This design was run with modified .lib files in place of the original ASAP7 PDK's. Gate delays, capacitances and power were changed (see the excerpt below), so these are not the results of the original ASAP7. The PDK's .lef, .gds and wire RC files are unchanged.

### src/rtl/rv32_writeback_scoreboard_if.sv
// Writeback scoreboard bus bundle.
// Groups the issue / complete handshakes, the decode-stage source query and
// the scoreboard status outputs.
//   master : the pipeline side (exec issue, long-latency unit complete, decode query)
//   slave  : the scoreboard itself
// query_rs[i] is source i (0 = rs1, 1 = rs2, 2 = rs3), gated by use_rs[i].
interface rv32_writeback_scoreboard_if;
  logic            issue_valid;
  logic [4:0]      issue_rd;
  logic            issue_ready;
  logic            complete_valid;
  logic [4:0]      complete_rd;
  logic [2:0][4:0] query_rs;
  logic [2:0]      use_rs;
  logic            stall;
  logic [31:0]     busy_vec;
  logic [2:0]      outstanding;
  logic            error;

  modport master (
    output issue_valid, issue_rd, complete_valid, complete_rd, query_rs, use_rs,
    input  issue_ready, stall, busy_vec, outstanding, error
  );

  modport slave (
    input  issue_valid, issue_rd, complete_valid, complete_rd, query_rs, use_rs,
    output issue_ready, stall, busy_vec, outstanding, error
  );
endinterface

### src/rtl/rv32_writeback_scoreboard.sv
// RV32 writeback scoreboard for long-latency register writes (loads, divides).
// Tracks up to three pending writes per register x1..x31 with a 2-bit counter
// and a total in-flight count bounded by MAX_OUTSTANDING (1..7).
// Ports:
//   clk     : clock, all state updates on the rising edge
//   resetn  : asynchronous active-low reset, clears all pending state at once
//   sb      : slave side of rv32_writeback_scoreboard_if
//             issue_valid/issue_rd/issue_ready : long-latency issue handshake
//             complete_valid/complete_rd       : writeback of a pending register
//             query_rs/use_rs -> stall         : decode hazard check (combinational)
//             busy_vec, outstanding, error     : status (error is sticky)
// x0 is never tracked: issues and completes to x0 change nothing.
module rv32_writeback_scoreboard #(
  parameter int MAX_OUTSTANDING = 4
) (
  input logic                        clk,
  input logic                        resetn,
  rv32_writeback_scoreboard_if.slave sb
);

  localparam logic [2:0] MAX_OUT = 3'(MAX_OUTSTANDING);

  logic [1:0]  cnt [32];
  logic [2:0]  outstanding_r;
  logic        error_r;

  logic [1:0]  issue_cnt;
  logic [1:0]  cmp_cnt;
  logic        issue_hit;
  logic        ready;
  logic        issue_acc;
  logic        issue_bad;
  logic        cmp_hit;
  logic        cmp_ok;
  logic        cmp_bad;
  logic        stall_c;
  logic [31:0] busy_c;

  // A source blocks if its register still has a write pending after this
  // cycle's writeback, or if the instruction leaving exec now targets it.
  function automatic logic blocked(input logic       use_src,
                                   input logic [4:0] rs,
                                   input logic [1:0] rs_cnt,
                                   input logic       cv,
                                   input logic [4:0] crd,
                                   input logic       iv,
                                   input logic [4:0] ird);
    logic hit;
    hit = (rs_cnt > 2'd1) ||
          ((rs_cnt == 2'd1) && !(cv && (crd == rs))) ||
          (iv && (ird == rs));
    return use_src && (rs != 5'd0) && hit;
  endfunction

  assign issue_cnt = cnt[sb.issue_rd];
  assign cmp_cnt   = cnt[sb.complete_rd];
  assign issue_hit = (sb.issue_rd != 5'd0);
  assign ready     = (outstanding_r < MAX_OUT) && (!issue_hit || (issue_cnt != 2'd3));
  assign issue_acc = sb.issue_valid && ready && issue_hit;
  assign issue_bad = sb.issue_valid && !ready;
  assign cmp_hit   = sb.complete_valid && (sb.complete_rd != 5'd0);
  assign cmp_ok    = cmp_hit && (cmp_cnt != 2'd0);
  assign cmp_bad   = cmp_hit && (cmp_cnt == 2'd0);

  always_comb begin
    stall_c = 1'b0;
    for (int i = 0; i < 3; i++) begin
      if (blocked(sb.use_rs[i], sb.query_rs[i], cnt[sb.query_rs[i]],
                  sb.complete_valid, sb.complete_rd, sb.issue_valid, sb.issue_rd))
        stall_c = 1'b1;
    end
  end

  always_comb begin
    busy_c = '0;
    for (int n = 1; n < 32; n++) busy_c[n] = (cnt[n] != 2'd0);
  end

  // State update: per-register counters, total, sticky error
  always_ff @(posedge clk or negedge resetn) begin
    if (!resetn) begin
      for (int n = 0; n < 32; n++) cnt[n] <= '0;
      outstanding_r <= '0;
      error_r       <= 1'b0;
    end else begin
      // cnt[0] is never updated, so it stays at its reset value of 0.
      for (int n = 1; n < 32; n++) begin
        if (issue_acc && (sb.issue_rd == 5'(n)) && !(cmp_ok && (sb.complete_rd == 5'(n))))
          cnt[n] <= cnt[n] + 2'd1;
        else if (cmp_ok && (sb.complete_rd == 5'(n)) && !(issue_acc && (sb.issue_rd == 5'(n))))
          cnt[n] <= cnt[n] - 2'd1;
      end
      if (issue_acc && !cmp_ok)
        outstanding_r <= outstanding_r + 3'd1;
      else if (cmp_ok && !issue_acc)
        outstanding_r <= outstanding_r - 3'd1;
      if (issue_bad || cmp_bad)
        error_r <= 1'b1;
    end
  end

  assign sb.issue_ready = ready;
  assign sb.stall       = stall_c;
  assign sb.busy_vec    = busy_c;
  assign sb.outstanding = outstanding_r;
  assign sb.error       = error_r;

endmodule

### src/flat_wrapper.sv
// flat-port wrapper written by rule: the top's interface ports become plain ports
module rv32_writeback_scoreboard_flat 
#(
  parameter int MAX_OUTSTANDING = 4
)
  (clk, resetn, sb_issue_valid, sb_issue_rd, sb_complete_valid, sb_complete_rd, sb_query_rs, sb_use_rs, sb_issue_ready, sb_stall, sb_busy_vec, sb_outstanding, sb_error);
  rv32_writeback_scoreboard_if sb_i ();
  input logic clk;
  input logic resetn;
  input wire logic [$bits(sb_i.issue_valid)-1:0] sb_issue_valid;
  input wire logic [$bits(sb_i.issue_rd)-1:0] sb_issue_rd;
  input wire logic [$bits(sb_i.complete_valid)-1:0] sb_complete_valid;
  input wire logic [$bits(sb_i.complete_rd)-1:0] sb_complete_rd;
  input wire logic [$bits(sb_i.query_rs)-1:0] sb_query_rs;
  input wire logic [$bits(sb_i.use_rs)-1:0] sb_use_rs;
  output wire logic [$bits(sb_i.issue_ready)-1:0] sb_issue_ready;
  output wire logic [$bits(sb_i.stall)-1:0] sb_stall;
  output wire logic [$bits(sb_i.busy_vec)-1:0] sb_busy_vec;
  output wire logic [$bits(sb_i.outstanding)-1:0] sb_outstanding;
  output wire logic [$bits(sb_i.error)-1:0] sb_error;
  assign sb_i.issue_valid = sb_issue_valid;
  assign sb_i.issue_rd = sb_issue_rd;
  assign sb_i.complete_valid = sb_complete_valid;
  assign sb_i.complete_rd = sb_complete_rd;
  assign sb_i.query_rs = sb_query_rs;
  assign sb_i.use_rs = sb_use_rs;
  assign sb_issue_ready = sb_i.issue_ready;
  assign sb_stall = sb_i.stall;
  assign sb_busy_vec = sb_i.busy_vec;
  assign sb_outstanding = sb_i.outstanding;
  assign sb_error = sb_i.error;
  rv32_writeback_scoreboard #(.MAX_OUTSTANDING(MAX_OUTSTANDING)) u_core (.clk(clk), .resetn(resetn), .sb(sb_i));
endmodule
### config.mk
export PLATFORM = asap7
export DESIGN_NAME = rv32_writeback_scoreboard_flat
export DESIGN_NICKNAME = d
export VERILOG_FILES = /design/src/rtl/rv32_writeback_scoreboard_if.sv /design/src/rtl/rv32_writeback_scoreboard.sv /design/src/flat_wrapper.sv
export SDC_FILE = /design/constraint.sdc
export NUM_CORES = 1
export LEC_CHECK = 0
export BUFFER_PORTS_ARGS = -buffer_cell BUFx2_ASAP7_75t_R
export CAP_MARGIN = 10
export CORE_AREA = 0.5 0.5 15.3 15.5
export CORNER = TC
export DETAILED_ROUTE_END_ITERATION = 6
export DIE_AREA = 0 0 15.8 16
export GPL_TIMING_DRIVEN = 0
export HOLD_SLACK_MARGIN = 6.0
export PLACE_DENSITY = 0.7
export SLEW_MARGIN = 20
export SYNTH_ARGS = -nofsm -noshare
export SYNTH_HDL_FRONTEND = slang
export SYNTH_SLANG_ARGS = --single-unit
export TC_NLDM_LIB_FILES = /design/modified/asap7sc7p5t_AO_RVT_TT_nldm_211120.lib /design/modified/asap7sc7p5t_INVBUF_RVT_TT_nldm_220122.lib /design/modified/asap7sc7p5t_OA_RVT_TT_nldm_211120.lib /design/modified/asap7sc7p5t_SIMPLE_RVT_TT_nldm_211120.lib /design/modified/asap7sc7p5t_SEQ_RVT_TT_nldm_220123.lib
export TNS_END_PERCENT = 20
### constraint.sdc
# times in ps, capacitances in fF
create_clock -name clk -period 2620 [get_ports clk]
set_clock_uncertainty 5 [all_clocks]
set_input_delay 786 -clock clk [delete_from_list [all_inputs] [get_ports clk]]
set_output_delay 786 -clock clk [all_outputs]
set_load 2 [all_outputs]
### asap7_excerpts/config.mk
# From asap7/config.mk (excerpt)
# A value set with ?= is a default, which the design's own settings replace.
export DONT_USE_CELLS          = *x1p*_ASAP7* *xp*_ASAP7*
export DONT_USE_CELLS          += SDF* ICG*
export IO_PLACER_H             ?= M4
export IO_PLACER_V             ?= M5
export PLACE_DENSITY ?= 0.60
export MIN_ROUTING_LAYER       ?= M2
export MIN_CLK_ROUTING_LAYER   ?= M4
export MAX_ROUTING_LAYER       ?= M7
### asap7_excerpts/tech.lef
# From asap7/lef/asap7_tech_1x_201209.lef (excerpt)
LAYER M2
  TYPE ROUTING ;
  DIRECTION HORIZONTAL ;
  WIDTH 0.018 ;
  PITCH 0.045 0.036 ;
END M2
LAYER M3
  TYPE ROUTING ;
  DIRECTION VERTICAL ;
  PITCH 0.036 ;
  WIDTH 0.018 ;
END M3
LAYER M4
  TYPE ROUTING ;
  DIRECTION HORIZONTAL ;
  PITCH 0.048 ;
  WIDTH 0.024 ;
END M4
LAYER M5
  TYPE ROUTING ;
  DIRECTION VERTICAL ;
  PITCH 0.048 ;
  WIDTH 0.024 ;
END M5
LAYER M6
  TYPE ROUTING ;
  DIRECTION HORIZONTAL ;
  PITCH 0.064 ;
  WIDTH 0.032 ;
END M6
LAYER M7
  TYPE ROUTING ;
  DIRECTION VERTICAL ;
  PITCH 0.064 ;
  WIDTH 0.032 ;
  TYPE ROUTING ;
  DIRECTION VERTICAL ;
END M7
# From asap7/lef/asap7sc7p5t_28_R_1x_220121a.lef (excerpt)
SITE asap7sc7p5t
  CLASS CORE ;
  SIZE 0.054 BY 0.270 ;
END asap7sc7p5t
### asap7_excerpts/setRC.tcl
# From asap7/setRC.tcl (excerpt)
# Resistance in kohm and capacitance in fF, per um of wire. Final timing uses extracted values instead.
set_layer_rc -layer M2 -resistance 4.62311E-02 -capacitance 1.84542E-01
set_layer_rc -layer M3 -resistance 3.63251E-02 -capacitance 1.53955E-01
set_layer_rc -layer M4 -resistance 2.03083E-02 -capacitance 1.89434E-01
set_layer_rc -layer M5 -resistance 1.93005E-02 -capacitance 1.71593E-01
set_layer_rc -layer M6 -resistance 1.18619E-02 -capacitance 1.76146E-01
set_layer_rc -layer M7 -resistance 1.25311E-02 -capacitance 1.47030E-01
set_wire_rc -signal -resistance 3.23151E-02 -capacitance 1.73323E-01
set_wire_rc -clock -resistance 5.13971E-02 -capacitance 1.44549E-01
### asap7_excerpts/modified/cells.lib
/* Modified .lib (not the original ASAP7 values) */
/* An excerpt, not the whole library; the values are the modified ones that the flow read. It holds,
   for a selection of cell families, the type with the most total area after synthesis of run 1. It
   also covers part of the worst setup path after synthesis of run 1. Delay tables are given for
   some arcs of that path, cut to the rows and columns near its slews and loads. Where several
   tables fit an arc's edges, the slowest sets its delay; tables that set no delay on this path are
   left out. Further tables are examples, with their first few index points only. All files have the
   units and conditions of the first. Everything else is left out. */
/* /design/modified/asap7sc7p5t_AO_RVT_TT_nldm_211120.lib (modified) */
library (asap7sc7p5t_AO_RVT_TT_nldm_211120) {
  delay_model : table_lookup;
  capacitive_load_unit (1,ff);
  leakage_power_unit : "1pW";
  time_unit : "1ps";
  voltage_unit : "1V";
  input_threshold_pct_fall : 50;
  input_threshold_pct_rise : 50;
  nom_voltage : 0.7;
  output_threshold_pct_fall : 50;
  output_threshold_pct_rise : 50;
  slew_lower_threshold_pct_fall : 10;
  slew_lower_threshold_pct_rise : 10;
  slew_upper_threshold_pct_fall : 90;
  slew_upper_threshold_pct_rise : 90;
  lu_table_template (delay_template_7x7_x1) {
    variable_1 : input_net_transition;
    variable_2 : total_output_net_capacitance;
  }
  cell (AO21x1_ASAP7_75t_R) {
    area : 0.08748;
    leakage_power () {
      value : 160.16;
    }
    pin (Y) {
      direction : output;
      function : "(A1 * A2) + (B)";
      max_capacitance : 46.08;
    }
    pin (A1) {
      direction : input;
      capacitance : 0.394778;
      rise_capacitance : 0.394778;
      fall_capacitance : 0.38871;
    }
    pin (A2) {
      direction : input;
      capacitance : 0.404714;
      rise_capacitance : 0.404714;
      fall_capacitance : 0.404423;
    }
    pin (B) {
      direction : input;
      capacitance : 0.405223;
      rise_capacitance : 0.400802;
      fall_capacitance : 0.405223;
    }
  }
  cell (AO221x1_ASAP7_75t_R) {
    area : 0.1458;
    pin (Y) {
      direction : output;
      function : "(A1 * A2) + (B1 * B2) + (C)";
      max_capacitance : 46.08;
      timing () {
        related_pin : "A2";
        timing_sense : positive_unate;
        timing_type : combinational;
        when : "(A1 * B1 * !B2 * !C)";
        cell_fall (delay_template_7x7_x1) {
          index_1 ("5, 10, 20, 40");
          index_2 ("0.72, 1.44");
          values ( \
            "54.4583, 61.0604", \
            "56.8549, 63.5035", \
            "60.976, 67.6334", \
            "68.162, 74.8425" \
          );
        }
      }
    }
    pin (A1) {
      direction : input;
      capacitance : 0.335056;
      rise_capacitance : 0.330094;
      fall_capacitance : 0.335056;
    }
    pin (A2) {
      direction : input;
      capacitance : 0.3107;
      rise_capacitance : 0.309128;
      fall_capacitance : 0.3107;
    }
    pin (B1) {
      direction : input;
      capacitance : 0.367664;
      rise_capacitance : 0.367528;
      fall_capacitance : 0.367664;
    }
    pin (B2) {
      direction : input;
      capacitance : 0.344317;
      rise_capacitance : 0.344317;
      fall_capacitance : 0.340378;
    }
    pin (C) {
      direction : input;
      capacitance : 0.341977;
      rise_capacitance : 0.337429;
      fall_capacitance : 0.341977;
    }
  }
}
/* /design/modified/asap7sc7p5t_INVBUF_RVT_TT_nldm_220122.lib (modified) */
library (asap7sc7p5t_INVBUF_RVT_TT_nldm_211120) {
  lu_table_template (delay_template_7x7_x1) {
    variable_1 : input_net_transition;
    variable_2 : total_output_net_capacitance;
  }
  cell (BUFx2_ASAP7_75t_R) {
    area : 0.0729;
    leakage_power () {
      value : 351.979;
    }
    pin (Y) {
      direction : output;
      function : "A";
      max_capacitance : 92.16;
      timing () {
        related_pin : "A";
        timing_sense : positive_unate;
        timing_type : combinational;
        cell_rise (delay_template_7x7_x1) {
          index_1 ("5, 10, 20");
          index_2 ("5.76, 11.52");
          values ( \
            "47.5093, 68.231", \
            "50.8018, 71.4002", \
            "56.4478, 77.0414" \
          );
        }
        cell_fall (delay_template_7x7_x1) {
          index_1 ("20, 40, 80");
          index_2 ("1.44, 2.88, 5.76");
          values ( \
            "42.6634, 48.0062, 57.3077", \
            "54.1856, 59.8247, 69.2832", \
            "70.0796, 76.155, 86.1004" \
          );
        }
      }
    }
    pin (A) {
      direction : input;
      capacitance : 0.539622;
      rise_capacitance : 0.539622;
      fall_capacitance : 0.539572;
    }
  }
  cell (INVx1_ASAP7_75t_R) {
    area : 0.04374;
    leakage_power () {
      value : 132.501;
    }
    pin (Y) {
      direction : output;
      function : "!A";
      max_capacitance : 46.08;
      timing () {
        related_pin : "A";
        timing_sense : negative_unate;
        timing_type : combinational;
        cell_fall (delay_template_7x7_x1) {
          index_1 ("40, 80");
          index_2 ("1.44, 2.88, 5.76, 11.52");
          values ( \
            "31.3678, 43.2664, 61.6862, 94.4328", \
            "41.7435, 58.426, 82.9708, 119.744" \
          );
        }
      }
    }
    pin (A) {
      direction : input;
      capacitance : 0.495942;
      rise_capacitance : 0.495942;
      fall_capacitance : 0.495718;
    }
  }
}
/* /design/modified/asap7sc7p5t_OA_RVT_TT_nldm_211120.lib (modified) */
library (asap7sc7p5t_OA_RVT_TT_nldm_211120) {
  lu_table_template (delay_template_7x7_x1) {
    variable_1 : input_net_transition;
    variable_2 : total_output_net_capacitance;
  }
  power_lut_template (power_template_7x7_x1) {
    variable_1 : input_transition_time;
    variable_2 : total_output_net_capacitance;
  }
  cell (OA211x2_ASAP7_75t_R) {
    area : 0.11664;
    leakage_power () {
      value : 348.581;
    }
    pin (Y) {
      direction : output;
      function : "(A1 * B * C) + (A2 * B * C)";
      max_capacitance : 92.16;
      timing () {
        related_pin : "C";
        timing_sense : positive_unate;
        timing_type : combinational;
        when : "(A1 * A2 * B)";
        cell_fall (delay_template_7x7_x1) {
          index_1 ("10, 20, 40, 80, 160");
          index_2 ("1.44, 2.88, 5.76");
          values ( \
            "57.9719, 64.0896, 73.7498", \
            "63.156, 69.2672, 78.8824", \
            "74.661, 80.7631, 90.4374", \
            "96.137, 102.338, 112.03", \
            "129.748, 136.643, 147.292" \
          );
        }
      }
      internal_power () {
        related_pin : "C";
        when : "(!A1 * A2 * B)";
        rise_power (power_template_7x7_x1) {
          index_1 ("5, 10");
          index_2 ("1.44, 2.88, 5.76");
          values ( \
            "0.229888, 0.237439, 0.247087", \
            "0.22748, 0.235202, 0.245512" \
          );
        }
      }
    }
    pin (A1) {
      direction : input;
      capacitance : 0.366069;
      rise_capacitance : 0.362342;
      fall_capacitance : 0.366069;
    }
    pin (A2) {
      direction : input;
      capacitance : 0.387681;
      rise_capacitance : 0.387488;
      fall_capacitance : 0.387681;
    }
    pin (B) {
      direction : input;
      capacitance : 0.295359;
      rise_capacitance : 0.295359;
      fall_capacitance : 0.290662;
    }
    pin (C) {
      direction : input;
      capacitance : 0.303341;
      rise_capacitance : 0.303341;
      fall_capacitance : 0.296892;
    }
  }
}
/* /design/modified/asap7sc7p5t_SIMPLE_RVT_TT_nldm_211120.lib (modified) */
library (asap7sc7p5t_SIMPLE_RVT_TT_nldm_211120) {
  lu_table_template (delay_template_7x7_x1) {
    variable_1 : input_net_transition;
    variable_2 : total_output_net_capacitance;
  }
  power_lut_template (power_template_7x7_x1) {
    variable_1 : input_transition_time;
    variable_2 : total_output_net_capacitance;
  }
  cell (AND3x1_ASAP7_75t_R) {
    area : 0.08748;
    leakage_power () {
      value : 174.315;
    }
    pin (Y) {
      direction : output;
      function : "(A * B * C)";
      max_capacitance : 46.08;
      timing () {
        related_pin : "A";
        timing_sense : positive_unate;
        timing_type : combinational;
        cell_rise (delay_template_7x7_x1) {
          index_1 ("5, 10, 20");
          index_2 ("0.72, 1.44, 2.88");
          values ( \
            "40.5209, 47.5184, 59.4853", \
            "42.9182, 50.0031, 61.8326", \
            "48.2204, 55.1017, 67.0477" \
          );
        }
      }
    }
    pin (A) {
      direction : input;
      capacitance : 0.448214;
      rise_capacitance : 0.447718;
      fall_capacitance : 0.448214;
    }
    pin (B) {
      direction : input;
      capacitance : 0.420291;
      rise_capacitance : 0.420291;
      fall_capacitance : 0.411237;
    }
    pin (C) {
      direction : input;
      capacitance : 0.41974;
      rise_capacitance : 0.41974;
      fall_capacitance : 0.409851;
    }
  }
  cell (FAx1_ASAP7_75t_R) {
    area : 0.20412;
    leakage_power () {
      value : 521.985;
    }
    pin (CON) {
      direction : output;
      function : "(!A * !B) + (!A * !CI) + (!B * !CI)";
      max_capacitance : 46.08;
      timing () {
        related_pin : "A";
        timing_sense : negative_unate;
        timing_type : combinational;
        cell_rise (delay_template_7x7_x1) {
          index_1 ("5, 10");
          index_2 ("0.72, 1.44");
          values ( \
            "29.7268, 38.4471", \
            "32.203, 41.0064" \
          );
        }
      }
    }
    pin (SN) {
      direction : output;
      function : "(A * B * !CI) + (A * !B * CI) + (!A * B * CI) + (!A * !B * !CI)";
      max_capacitance : 46.08;
    }
    pin (A) {
      direction : input;
      capacitance : 1.90004;
      rise_capacitance : 1.89622;
      fall_capacitance : 1.90004;
    }
    pin (B) {
      direction : input;
      capacitance : 2.07658;
      rise_capacitance : 2.07569;
      fall_capacitance : 2.07658;
    }
    pin (CI) {
      direction : input;
      capacitance : 1.55424;
      rise_capacitance : 1.55199;
      fall_capacitance : 1.55424;
    }
  }
  cell (NAND2x1_ASAP7_75t_R) {
    area : 0.08748;
    leakage_power () {
      value : 154.188;
    }
    pin (Y) {
      direction : output;
      function : "(!A) + (!B)";
      max_capacitance : 46.08;
      timing () {
        related_pin : "A";
        timing_sense : negative_unate;
        timing_type : combinational;
        cell_rise (delay_template_7x7_x1) {
          index_1 ("5, 10");
          index_2 ("0.72, 1.44");
          values ( \
            "15.1506, 19.4783", \
            "17.655, 22.1248" \
          );
        }
      }
      internal_power () {
        related_pin : "B";
        rise_power (power_template_7x7_x1) {
          index_1 ("5, 10, 20");
          index_2 ("0.72, 1.44");
          values ( \
            "0.337377, 0.350798", \
            "0.324105, 0.334619", \
            "0.310975, 0.318975" \
          );
        }
      }
    }
    pin (A) {
      direction : input;
      capacitance : 0.901067;
      rise_capacitance : 0.901067;
      fall_capacitance : 0.868114;
    }
    pin (B) {
      direction : input;
      capacitance : 0.901201;
      rise_capacitance : 0.899847;
      fall_capacitance : 0.901201;
    }
  }
  cell (NOR2x1_ASAP7_75t_R) {
    area : 0.08748;
    leakage_power () {
      value : 217.466;
    }
    pin (Y) {
      direction : output;
      function : "(!A * !B)";
      max_capacitance : 46.08;
      timing () {
        related_pin : "A";
        timing_sense : negative_unate;
        timing_type : combinational;
        cell_rise (delay_template_7x7_x1) {
          index_1 ("5, 10, 20");
          index_2 ("0.72, 1.44, 2.88");
          values ( \
            "10.7305, 13.9744, 20.3647", \
            "12.469, 15.7384, 22.162", \
            "15.2291, 18.8672, 25.3252" \
          );
        }
      }
    }
    pin (A) {
      direction : input;
      capacitance : 0.89121;
      rise_capacitance : 0.857731;
      fall_capacitance : 0.89121;
    }
    pin (B) {
      direction : input;
      capacitance : 0.90529;
      rise_capacitance : 0.90529;
      fall_capacitance : 0.903092;
    }
  }
  cell (OR3x1_ASAP7_75t_R) {
    area : 0.08748;
    leakage_power () {
      value : 205.476;
    }
    pin (Y) {
      direction : output;
      function : "(A) + (B) + (C)";
      max_capacitance : 46.08;
      timing () {
        related_pin : "A";
        timing_sense : positive_unate;
        timing_type : combinational;
        cell_fall (delay_template_7x7_x1) {
          index_1 ("5, 10, 20");
          index_2 ("0.72, 1.44");
          values ( \
            "33.2121, 37.8491", \
            "34.5534, 39.1919", \
            "38.2561, 42.8833" \
          );
        }
      }
      timing () {
        related_pin : "C";
        timing_sense : positive_unate;
        timing_type : combinational;
        cell_fall (delay_template_7x7_x1) {
          index_1 ("10, 20");
          index_2 ("0.72, 1.44");
          values ( \
            "37.5055, 42.1453", \
            "40.1996, 44.833" \
          );
        }
      }
    }
    pin (A) {
      direction : input;
      capacitance : 0.414056;
      rise_capacitance : 0.414056;
      fall_capacitance : 0.412588;
    }
    pin (B) {
      direction : input;
      capacitance : 0.387143;
      rise_capacitance : 0.37922;
      fall_capacitance : 0.387143;
    }
    pin (C) {
      direction : input;
      capacitance : 0.387344;
      rise_capacitance : 0.378681;
      fall_capacitance : 0.387344;
    }
  }
  cell (TIEHIx1_ASAP7_75t_R) {
    area : 0.04374;
    leakage_power () {
      value : 2.08686;
    }
    pin (H) {
      direction : output;
      function : "1";
    }
  }
  cell (XNOR2x2_ASAP7_75t_R) {
    area : 0.16038;
    leakage_power () {
      value : 567.689;
    }
    pin (Y) {
      direction : output;
      function : "(A * B) + (!A * !B)";
      max_capacitance : 92.16;
      timing () {
        related_pin : "A";
        timing_sense : positive_unate;
        timing_type : combinational;
        when : "B";
        cell_rise (delay_template_7x7_x1) {
          index_1 ("5, 10");
          index_2 ("1.44, 2.88");
          values ( \
            "23.9082, 27.943", \
            "25.1688, 29.2031" \
          );
        }
      }
    }
    pin (A) {
      direction : input;
      capacitance : 0.953202;
      rise_capacitance : 0.949025;
      fall_capacitance : 0.953202;
    }
    pin (B) {
      direction : input;
      capacitance : 0.921541;
      rise_capacitance : 0.921541;
      fall_capacitance : 0.819055;
    }
  }
}
/* /design/modified/asap7sc7p5t_SEQ_RVT_TT_nldm_220123.lib (modified) */
library (asap7sc7p5t_SEQ_RVT_TT_nldm_220123) {
  lu_table_template (delay_template_7x7) {
    variable_1 : input_net_transition;
    variable_2 : total_output_net_capacitance;
  }
  power_lut_template (passive_power_template_7x1) {
    variable_1 : input_transition_time;
  }
  cell (DFFASRHQNx1_ASAP7_75t_R) {
    area : 0.37908;
    leakage_power () {
      value : 415.519;
    }
    pin (QN) {
      direction : output;
      function : "IQN";
      max_capacitance : 46.08;
      timing () {
        related_pin : "CLK";
        timing_sense : non_unate;
        timing_type : rising_edge;
        cell_rise (delay_template_7x7) {
          index_1 ("5, 10, 20");
          index_2 ("0.72, 1.44");
          values ( \
            "58.466, 64.3788", \
            "60.4322, 66.343", \
            "64.2574, 70.1879" \
          );
        }
      }
    }
    pin (CLK) {
      direction : input;
      capacitance : 0.481415;
      rise_capacitance : 0.481415;
      fall_capacitance : 0.47954;
      internal_power () {
        when : "(!D * !RESETN * !SETN * !QN)";
        rise_power (passive_power_template_7x1) {
          index_1 ("5, 10");
          values ( \
            "0.264344, 0.261467" \
          );
        }
      }
    }
    pin (D) {
      direction : input;
      capacitance : 0.584146;
      rise_capacitance : 0.584146;
      fall_capacitance : 0.581105;
    }
    pin (RESETN) {
      direction : input;
      capacitance : 0.769382;
      rise_capacitance : 0.769382;
      fall_capacitance : 0.766817;
    }
    pin (SETN) {
      direction : input;
      capacitance : 1.12263;
      rise_capacitance : 1.12033;
      fall_capacitance : 1.12263;
    }
    ff (IQN,IQNN) {
      clear : "!SETN";
      clocked_on : "CLK";
      next_state : "!D";
      preset : "!RESETN";
    }
  }
}
The following results are with the modified .lib, not the original.
======== The excerpt's cells in the synthesized netlist of run 1 ========
instances and area
  library cell                   count  area (um2)
  DFFASRHQNx1                    66     25.019
  OA211x2                        135    15.746
  NAND2x1                        167    14.609
  XNOR2x2                        74     11.868
  OR3x1                          96     8.398
  BUFx2                          81     5.905
  AND3x1                         60     5.249
  INVx1                          76     3.324
  AO21x1                         18     1.575
  NOR2x1                         14     1.225
  FAx1                           1      0.204
  AO221x1                        1      0.146
  TIEHIx1                        1      0.044
  types not in the excerpt (27)  193    22.628
  all cells                      983    115.940

======== Cell delays on the worst setup path before layout of run 1 ========
Ideal clock, no wire load.
start of the path
  kind .................................... input to output
  arrival at the input port ............... 786.0 ps
arcs
  library cell  timing arc  edge in and out  input transition (ps)  load capacitance (fF)  arc delay (ps)  output arrival (ps)
  BUFx2         A to Y      rise to rise     0.0                    7.28                   49.7            835.7
  INVx1         A to Y      rise to fall     63.4                   3.11                   53.9            889.6
  OA211x2       C to Y      fall to fall     61.3                   0.39                   81.6            971.2
  OR3x1         C to Y      fall to fall     19.1                   0.30                   37.2            1008.5
  OA211x2       C to Y      fall to fall     13.1                   0.39                   55.1            1063.6
  OR3x1         C to Y      fall to fall     18.0                   0.30                   36.9            1100.5
  OA211x2       C to Y      fall to fall     11.8                   0.41                   54.6            1155.0
  OR3x1         A to Y      fall to fall     18.1                   0.31                   34.9            1190.0
  AO221x1       A2 to Y     fall to fall     11.9                   0.54                   56.0            1245.9
  BUFx2         A to Y      fall to fall     20.4                   2.00                   45.0            1290.9
end of the path
  arrival ................................. 1290.9 ps
  required time ........................... 1829.0 ps
  slack ................................... 538.1 ps

The following results are with the modified .lib, not the original.
==> results of run 1 <==
==> where the power goes <==
part	internal, mW	switching, mW
logic	0.0684	0.0552
registers	0.0457	0.0107
clock network	0.00773	0.0119
total	0.122	0.0777
==> registers in the layout, indices dropped and copies added (netlist names) <==
name and count:
u_core.sb.error 1, u_core.cnt 62, u_core.sb.outstanding 3
==> cells in the mapped netlist (all sizes together) (2+ instances only) <==
| cell type | n | area [µm²] |
|---|---|---|
| OR2 | 7 | 0.6124 |
| AO22 | 6 | 0.7873 |
| AND2 | 13 | 1.254 |
| AND3 | 60 | 5.249 |
| BUF | 97 | 7.655 |
| AOI22 | 4 | 0.5832 |
| INV | 79 | 3.499 |
| OA211 | 135 | 15.75 |
| OAI21 | 31 | 3.616 |
| OA31 | 2 | 0.4374 |
| NAND3 | 10 | 1.604 |
| OR4 | 16 | 1.633 |
| NAND2 | 167 | 14.61 |
| AO32 | 2 | 0.2333 |
| AND4 | 34 | 3.470 |
| OR5 | 5 | 0.5832 |
| XOR2 | 5 | 0.8019 |
| AO21 | 18 | 1.575 |
| OA33 | 10 | 1.458 |
| AO33 | 2 | 0.2916 |
| OA21 | 15 | 1.531 |
| NOR2 | 14 | 1.225 |
| DFFASRHQN | 66 | 25.02 |
| XNOR2 | 74 | 11.87 |
| AOI211 | 5 | 0.8748 |
| OR3 | 96 | 8.398 |
==> path summary, 6_finish.rpt <==
check | from | end | depth (start not counted)
worst max-delay path | sb_query_rs[10] | sb_stall | 11
min in group asynchronous | resetn | u_core.cnt[8]$_DFFE_PN0P_ | 1
worst min-delay path | u_core.cnt[55]$_DFFE_PN0P_ | u_core.cnt[55]$_DFFE_PN0P_ | 1
max in group asynchronous | resetn | u_core.cnt[48]$_DFFE_PN0P_ | 2
worst max register to register | u_core.cnt[40]$_DFFE_PN0P_ | u_core.sb.outstanding[2]$_DFFE_PN0P_ | 13
worst min register to register | u_core.cnt[55]$_DFFE_PN0P_ | u_core.cnt[55]$_DFFE_PN0P_ | 1
==> worst max-delay path: cells and delay by family <==
family | cells | cell delay, ps
and+or+nand+nor | 3 | 117
AOI/OAI and AO/OA | 4 | 275
buffers and inverters | 4 | 222
==> layer usage <==
metal | routed length, µm | vias to the layer above | track usage (%)
M5 | 105 | 2 | 2.907
M4 | 522 | 142 | 4.533
M3 | 1666 | 1029 | 32.37
M7 | 0 | - | 0
M6 | 2 | 0 | 0
M1 | - | 3705 | -
M2 | 1189 | 5699 | 39.30
==> final cells by class <==
class,instances,area (µm²)
Timing Repair Buffer,64,5.147
Multi-Input combinational cell,739,79.68
Tap cell,110,3.208
Clock buffer,9,0.9185
Fill cell,1291,90.16
Inverter,79,3.499
Tie cell,67,2.931
Buffer,97,7.655
Sequential cell,66,25.02
Clock inverter,6,0.6998
==> metrics by stage <==
stage	power [mW]	hold WS (ps)
2_1_floorplan	0.1571	64.19
3_3_place_gp	0.1781	66.76
3_5_place_dp	0.1790	67.65
4_1_cts	0.1977	65.94
5_1_grt	0.2048	69.91
6_report	0.1998	66.28
==> kinds of logic (layout without fill, tap and decap cells) <==
kind of cell	count (synthesis)	in the layout	synth area share, %
buf+inv	176	255	9.620
simple gates	424	424	33.56
other cells	2	67	0.07545
xor+xnor	79	79	10.93
flops	66	66	21.58
compound gates	235	235	24.06
fa+ha+maj	1	1	0.1761
==> metrics, run 1 <==
status finished clean; Design Area, Final around 130 µm²; Final #Nets 1,156; I/O Pins 70; largest net degree at the start of global routing 30; cts bufs inserted 9; Ys Warns 1; CTS tree built; Starting Density between 50% and 60%; slew of the pin with the lowest slew margin between 100 and 150 ps; P&R area growth vs syn 11.05%; max cap viols 0; most frequent cells in the layout NAND2x1, BUFx2, OA211x2; Bufs on Longest Clock Path 2; Pins Over Slew Limit 0; DIE HEIGHT between 15 and 20 µm; Cells after Synth between 900 and 1,000; # rows 55; Inst Count DP around 1,200; IO buf count 62; final setup TNS 0 ps; DRT antenna net count 0; Max FO, Critical Path 10; CP max-delay cell OA211x2; Post-CTS Setup Bufs 0; full die area about 250 µm²; Vias roughly 11,000; First-pass DRT Iterations 4; DR iter-0 viols 444; most common cell after layout, fill and taps aside NAND2x1; Max VDD drop between 0.4 and 0.5 mV; WP data arrival roughly 1400 ps; Core ar. 218.9 µm²; Clock Sinks 66; Seq/Total Area, Yosys a little over a fifth; Clock Root Buffer BUFx4; Resize count post-CTS 0; total track usage around 16%; pwr dens between 1500 and 2000 mW/mm²; pre-CTS setup slack between 400 and 500 ps; DRC violations left 0; H-tree lvl count 3; vias in the first global route 8,807; first-pass GRT wire length 4997 µm; Setup Crit Path Kind in2out; max incr delay on CP just over 100 ps; antenna diode count 0; internal reg-to-reg setup slack about 1900 ps; crit share post-route between 80% and 90%; Final Hold Vio Count 0; vias per cell ~8.6; Final Core Density approximately three fifths; Area after DPL approximately 130 µm²; CP Cell Sequence BUFx2 -> INVx1 -> OA211x2 -> OR3x1 -> OA211x2 -> OR3x1 -> OA211x2 -> OR3x1 -> AO221x1 -> BUFx2 -> BUFx2; WL final between 3000 and 4000 µm; DIE WIDTH ~16 µm; Worst setup SP type primary input; setup ws final approximately 430 ps; FMAX about 0.46 GHz; Syn Area/Cell 0.1179 µm²; # hold bufs at CTS 0; Final GP Congestion around 0.65; RSZ-0062 raised after global routing no; Tmin final 2194 ps; Yosys reg bits 66; leakage between 200 and 250 nW; Worst-Skew Late Latency between 100 and 150 ps; Setup crit end kind output pin; asr flop ratio synth 100.0%; WP data required around 1800 ps; Syn Std Cell Area roughly 120 µm²; gr ovfl total 0; share of cells above drive strength 1 39.31%; Hold Crit Class reg2reg; Rel. slew slack about 57%; CTS clk-pin slew, worst paths 41 ps; fin cells between 1,000 and 1,500; HPWL after DPL approximately 2700 µm; Top FF cell, synth DFFASRHQNx1; post-synthesis cell type count 40; WL/cell between 2 and 3 µm; Setup-failing EPs final 0
No activity file was read; power rests on OpenSTA's default activity.
==> run 2, diff against run 1 <==
--- a/config.mk
+++ b/config.mk
@@ -5,15 +5,16 @@
 export SDC_FILE = /design/constraint.sdc
 export NUM_CORES = 1
 export LEC_CHECK = 0
+export ABC_AREA = 1
 export BUFFER_PORTS_ARGS = -buffer_cell BUFx2_ASAP7_75t_R
 export CAP_MARGIN = 10
-export CORE_AREA = 0.5 0.5 15.3 15.5
+export CORE_AREA = 0.5 0.5 16.5 16.7
 export CORNER = TC
 export DETAILED_ROUTE_END_ITERATION = 6
-export DIE_AREA = 0 0 15.8 16
+export DIE_AREA = 0 0 17 17.2
 export GPL_TIMING_DRIVEN = 0
 export HOLD_SLACK_MARGIN = 6.0
-export PLACE_DENSITY = 0.7
+export PLACE_DENSITY = 0.72
 export SLEW_MARGIN = 20
 export SYNTH_ARGS = -nofsm -noshare
 export SYNTH_HDL_FRONTEND = slang
==> constraint.sdc (replaced) <==
# times in ps, capacitances in fF
create_clock -name clk -period 1895 [get_ports clk]
set_clock_uncertainty 5 [all_clocks]
set_input_delay 568.5 -clock clk [delete_from_list [all_inputs] [get_ports clk]]
set_output_delay 568.5 -clock clk [all_outputs]
set_load 2 [all_outputs]
The following results are with the modified .lib, not the original.
==> metrics, run 2 <==
clock share of power a little under a tenth; CP max-delay cell BUFx2; WL final 3679 µm; CTS clk-pin slew, worst paths between 40 and 50 ps; Reg with most FFs u_core.cnt; antenna diode count 0; setup ws final about 180 ps; post-synth top area share a little under a fifth; Tmin final 1713 ps; first-pass GRT wire length roughly 5400 µm; Setup crit end kind output pin; WL M2 about 1300 µm; most common cell after layout, fill and taps aside NOR2x1; WL/cell approximately 2.7 µm; gr ovfl total 0; Resize count post-CTS 0; Gate power share approximately two thirds; Cells after Synth between 1,000 and 1,500; share of cells above drive strength 1 between 30% and 40%; pre-CTS setup slack roughly 190 ps; DIE WIDTH 17 µm; Yosys reg bits 66; total length of routed M4 wires 478 µm; Syn Area/Cell ~0.12 µm²; Psw 0.1555 mW; Top FF cell, synth DFFASRHQNx1; Syn Std Cell Area ~140 µm²; HPWL after DPL between 3000 and 4000 µm; slew of the pin with the lowest slew margin between 150 and 200 ps; # hold bufs at CTS 0; most used cell, CP BUFx2; DIE HEIGHT about 17 µm; Max VDD drop 1.053 mV; WP data arrival about 1100 ps; fillcell total roughly 1,400; Rel. slew slack roughly half; Final Hold Vio Count 0; P_int between 0.2 and 0.25 mW; Design Area, Final ~150 µm²; cts bufs inserted 9; max reg flops between 60 and 70; vias in the first global route approximately 9,400; full die area 292.4 µm²; Post-CTS Setup Bufs 0; sequential fraction of design power about 26%; Core ar. between 200 and 300 µm²; vias per cell approximately 7.8; status finished clean; count leader, synth NOR2x1; DRT antenna net count 0; Setup-failing EPs final 0; Area after DPL ~150 µm²; max cap viols 0; P&R area growth vs syn 9.945%; most frequent cells in the layout NOR2x1, INVx1, NAND2x1; leakage between 200 and 250 nW; CP Cell Sequence BUFx2 -> INVx1 -> BUFx2 -> AO21x1 -> AOI21x1 -> OAI21x1 -> AOI21x1 -> NOR3x1 -> NOR3x1 -> OAI21x1 -> NAND3x1 -> BUFx2; # rows 59; First-pass DRT Iterations 5; Worst setup SP type primary input; post-synthesis cell type count 42; sw frac between 40% and 50%; FMAX roughly 0.6 GHz; Max FO, Critical Path 10; total track usage roughly 15%; Vias 10,580; H-tree lvl count 3; Synth top cells by count NOR2x1, INVx1, NAND2x1; DR iter-0 viols 210; Worst-Skew Late Latency roughly 130 ps; Seq/Total Area, Yosys between 10% and 20%; asr flop ratio synth between 90% and 100%; crit share post-route about nine tenths; Starting Density 53.50%; largest cells by area after synthesis DFFASRHQNx1, XOR2x2, NOR2x1; Ys Warns 1; Final #Nets between 1,000 and 1,500; final setup TNS 0 ps; Pins Over Slew Limit 0; I/O Pins 70; WP data required ~1300 ps; Clock Sinks between 60 and 70; Clock Root Buffer BUFx4; pwr dens 2457 mW/mm²; WL M3 about 1800 µm; CTS tree built; max incr delay on CP around 110 ps; Hold Crit Class reg2reg; Bufs on Longest Clock Path 2; Setup Crit Path Kind in2out; Final GP Congestion roughly 0.64; DRC violations left 0; largest area contributor in the netlist DFFASRHQNx1; largest net degree at the start of global routing 29; IO buf count 58; RSZ-0062 raised after global routing no
-- run 2: path summary, 6_finish.rpt --
check,endpoint,slack [ps],start,cells after the start
min,u_core.cnt[52]$_DFFE_PN0P_,76,u_core.cnt[52]$_DFFE_PN0P_,1
min in group asynchronous,u_core.cnt[17]$_DFFE_PN0P_,440,resetn,1
max reg2reg,u_core.sb.outstanding[1]$_DFFE_PN0P_,1225,u_core.cnt[7]$_DFFE_PN0P_,13
max in group asynchronous,u_core.cnt[40]$_DFFE_PN0P_,1338,resetn,2
min reg2reg,u_core.cnt[52]$_DFFE_PN0P_,76,u_core.cnt[52]$_DFFE_PN0P_,1
max,sb_stall,182,sb_query_rs[1],12
-- run 2: power by group through the flow --
stage               clock, mW  combinational [mW]  sequential (mW)
floorplan                   0               0.198           0.0884
global placement            0               0.233           0.0953
detailed placement          0               0.235           0.0956
CTS                    0.0343               0.236           0.0939
global route           0.0357               0.246           0.0961
finish                 0.0342               0.238           0.0946
-- run 2: critical path: cells and delay by family --
| kind | cells | cell delay, ps |
|---|---|---|
| AOI/OAI and AO/OA | 5 | 173 |
| buffers and inverters | 4 | 307 |
| and+or+nand+nor | 3 | 82 |
-- run 2: area by class of cell --
cell class	count	area (µm²)	area share, %
Buffer	53	5.351	3.585
Clock buffer	10	1.356	0.9085
Clock inverter	6	0.9477	0.6350
Inverter	136	6.240	4.181
Multi-Input combinational cell	841	99.06	66.37
Sequential cell	66	25.02	16.76
Tap cell	118	3.441	2.305
Tie cell	67	2.931	1.963
Timing Repair Buffer	60	4.913	3.292
-- run 2: through the flow --
step | hold WS, ps | utilization [%] | total power, mW | instances
2_1_floorplan | 72.76 | - | 0.2862 | 1163
5_1_grt | 78.96 | 58.82 | 0.3780 | 1357
3_3_place_gp | 75.72 | 57.64 | 0.3287 | 1339
4_1_cts | 75.33 | 58.82 | 0.3642 | 1357
6_report | 76.18 | 58.82 | 0.3667 | 1357
3_5_place_dp | 77.35 | 57.91 | 0.3309 | 1341
-- run 2: logic make-up after synthesis --
| logic type | synth area share, % |
|---|---|
| simple gates | 29.33 |
| other cells | 0.06444 |
| buf+inv | 8.538 |
| fa+ha+maj | 0.1504 |
| flops | 18.43 |
| xor+xnor | 16.05 |
| compound gates | 27.44 |
-- run 2: routing by layer --
| layer | up-vias | global-route usage, % | part of all wire (%) |
|---|---|---|---|
| M4 | 88 | 4.259 | 13 |
| M6 | 0 | 0 | 0 |
| M1 | 3785 | - | - |
| M2 | 5842 | 36.23 | 35 |
| M7 | - | 0 | 0 |
| M3 | 857 | 31.12 | 49 |
| M5 | 4 | 2.636 | 2.3 |
==> run 3, diff against run 2 <==
--- a/config.mk
+++ b/config.mk
@@ -8,13 +8,13 @@
 export ABC_AREA = 1
 export BUFFER_PORTS_ARGS = -buffer_cell BUFx2_ASAP7_75t_R
 export CAP_MARGIN = 10
-export CORE_AREA = 0.5 0.5 16.5 16.7
+export CORE_AREA = 1 1 16.6 16.8
 export CORNER = TC
 export DETAILED_ROUTE_END_ITERATION = 6
-export DIE_AREA = 0 0 17 17.2
+export DIE_AREA = 0 0 17.6 17.8
 export GPL_TIMING_DRIVEN = 0
 export HOLD_SLACK_MARGIN = 6.0
-export PLACE_DENSITY = 0.72
+export PLACE_DENSITY = 0.8
 export SLEW_MARGIN = 20
 export SYNTH_ARGS = -nofsm -noshare
 export SYNTH_HDL_FRONTEND = slang
The following results are with the modified .lib, not the original.
==> metrics, run 3 (same netlist as run 2, synthesis figures left out) <==
CTS tree built; Rel. slew slack a little under three fifths; area of the multi-input gates roughly 99 µm²; total power roughly 0.37 mW; total track usage 13.72%; First-pass DRT Iterations 4; cts bufs inserted 9; antenna diode count 0; full die area around 310 µm²; Starting Density between 50% and 60%; pre-CTS setup slack between 200 and 250 ps; Max FO, Critical Path 10; H-tree lvl count 3; Post-CTS Setup Bufs 0; Worst setup SP type primary input; FMAX roughly 0.59 GHz; Reg area roughly 25 µm²; Resize count post-CTS 0; leakage between 200 and 250 nW; final setup TNS 0 ps; share of cells above drive strength 1 a little under a third; setup ws final 206.3 ps; Final Core Density just over 60%; DIE WIDTH approximately 18 µm; largest net degree at the start of global routing 31; pwr dens 2456 mW/mm²; Setup crit end kind output pin; DIE HEIGHT approximately 18 µm; most common cell after layout, fill and taps aside NOR2x1; fin cells around 1,400; I/O Pins 70; DRC violations left 0; gr ovfl total 0; Inst Count DP approximately 1,300; IO buf count just under 60; WP data required roughly 1300 ps; Final GP Congestion about 0.6; # hold bufs at CTS 0; vias per cell 7.815; WHS 74.64 ps; Design Area, Final between 100 and 150 µm²; Core ar. 243.5 µm²; DR iter-0 viols roughly 220; P&R area growth vs syn 9.516%; Setup-failing EPs final 0; first-pass GRT wire length between 5000 and 6000 µm; WP data arrival approximately 1100 ps; Tmin final 1689 ps; status finished clean; DRT antenna net count 0; Reg with most FFs u_core.cnt; Max VDD drop 0.8737 mV; Pins Over Slew Limit 0; WL final between 3000 and 4000 µm; Worst-Skew Late Latency 128 ps; most frequent cells in the layout NOR2x1, INVx1, NAND2x1; Clock Sinks between 60 and 70; Clock Root Buffer BUFx4; vias in the first global route 9,258; fillcell total roughly 1,300; RSZ-0062 raised after global routing no; slew of the pin with the lowest slew margin about 140 ps; internal reg-to-reg setup slack 1223 ps; # rows 58; crit share post-route 89.11%; Final Hold Vio Count 0; Setup Crit Path Kind in2out; HPWL after DPL slightly below 3000 µm; max cap viols 0; CTS clk-pin slew, worst paths a little over 40 ps; Final #Nets around 1,300; Vias approximately 11,000; Area after DPL between 100 and 150 µm²; WL/cell roughly 2.7 µm; Bufs on Longest Clock Path 2; max reg flops 62; Hold Crit Class reg2reg
==> run 3: cell count changes in the layout (fill, tap and decap cells not counted), sizes merged <==
cell,change
INV,+2
CKINVDC,-2
==> run 3: layout make-up <==
cell class / count / share of cell area [%]
Buffer: 53 / 3.599
Clock buffer: 10 / 0.9120
Clock inverter: 6 / 0.2844
Inverter: 136 / 4.197
Multi-Input combinational cell: 841 / 66.63
Sequential cell: 66 / 16.83
Tap cell: 116 / 2.275
Tie cell: 67 / 1.971
Timing Repair Buffer: 60 / 3.305
==> run 3: final timing paths <==
kind | from | end | cells past startpoint
setup / recovery | sb_query_rs[1] | sb_stall | 12
hold / removal | u_core.cnt[56]$_DFFE_PN0P_ | u_core.cnt[56]$_DFFE_PN0P_ | 1
setup reg to reg | u_core.cnt[54]$_DFFE_PN0P_ | u_core.sb.outstanding[1]$_DFFE_PN0P_ | 13
hold reg to reg | u_core.cnt[56]$_DFFE_PN0P_ | u_core.cnt[56]$_DFFE_PN0P_ | 1
max in group asynchronous | resetn | u_core.cnt[28]$_DFFE_PN0P_ | 2
min in group asynchronous | resetn | u_core.cnt[34]$_DFFE_PN0P_ | 1
==> run 3: power by group <==
group	total [mW]	switching, mW	internal (mW)
sequential	0.0947	0.0306	0.0641
clock	0.0321	0.0164	0.0157
combinational	0.238	0.107	0.131
total	0.365	0.155	0.210
==> run 3: layer usage <==
layer  vias to the layer above  wire, µm  global-route usage (%)
M1                        3785         -                       -
M2                        5764      1205                   32.15
M3                         951      1829                   29.15
M4                          89       492                   3.263
M5                           0        63                   1.955
M6                           0         0                       0
M7                           -         0                       0
==> run 3: worst max-delay path, cell delays in order <==
cell	delay [ps]
BUFx2	50
INVx1	91
BUFx2	100
AO21x1	59
AOI21x1	30
OAI21x1	24
AOI21x1	40
NOR3x1	30
NOR3x1	21
OAI21x1	20
NAND3x1	27
BUFx2	48
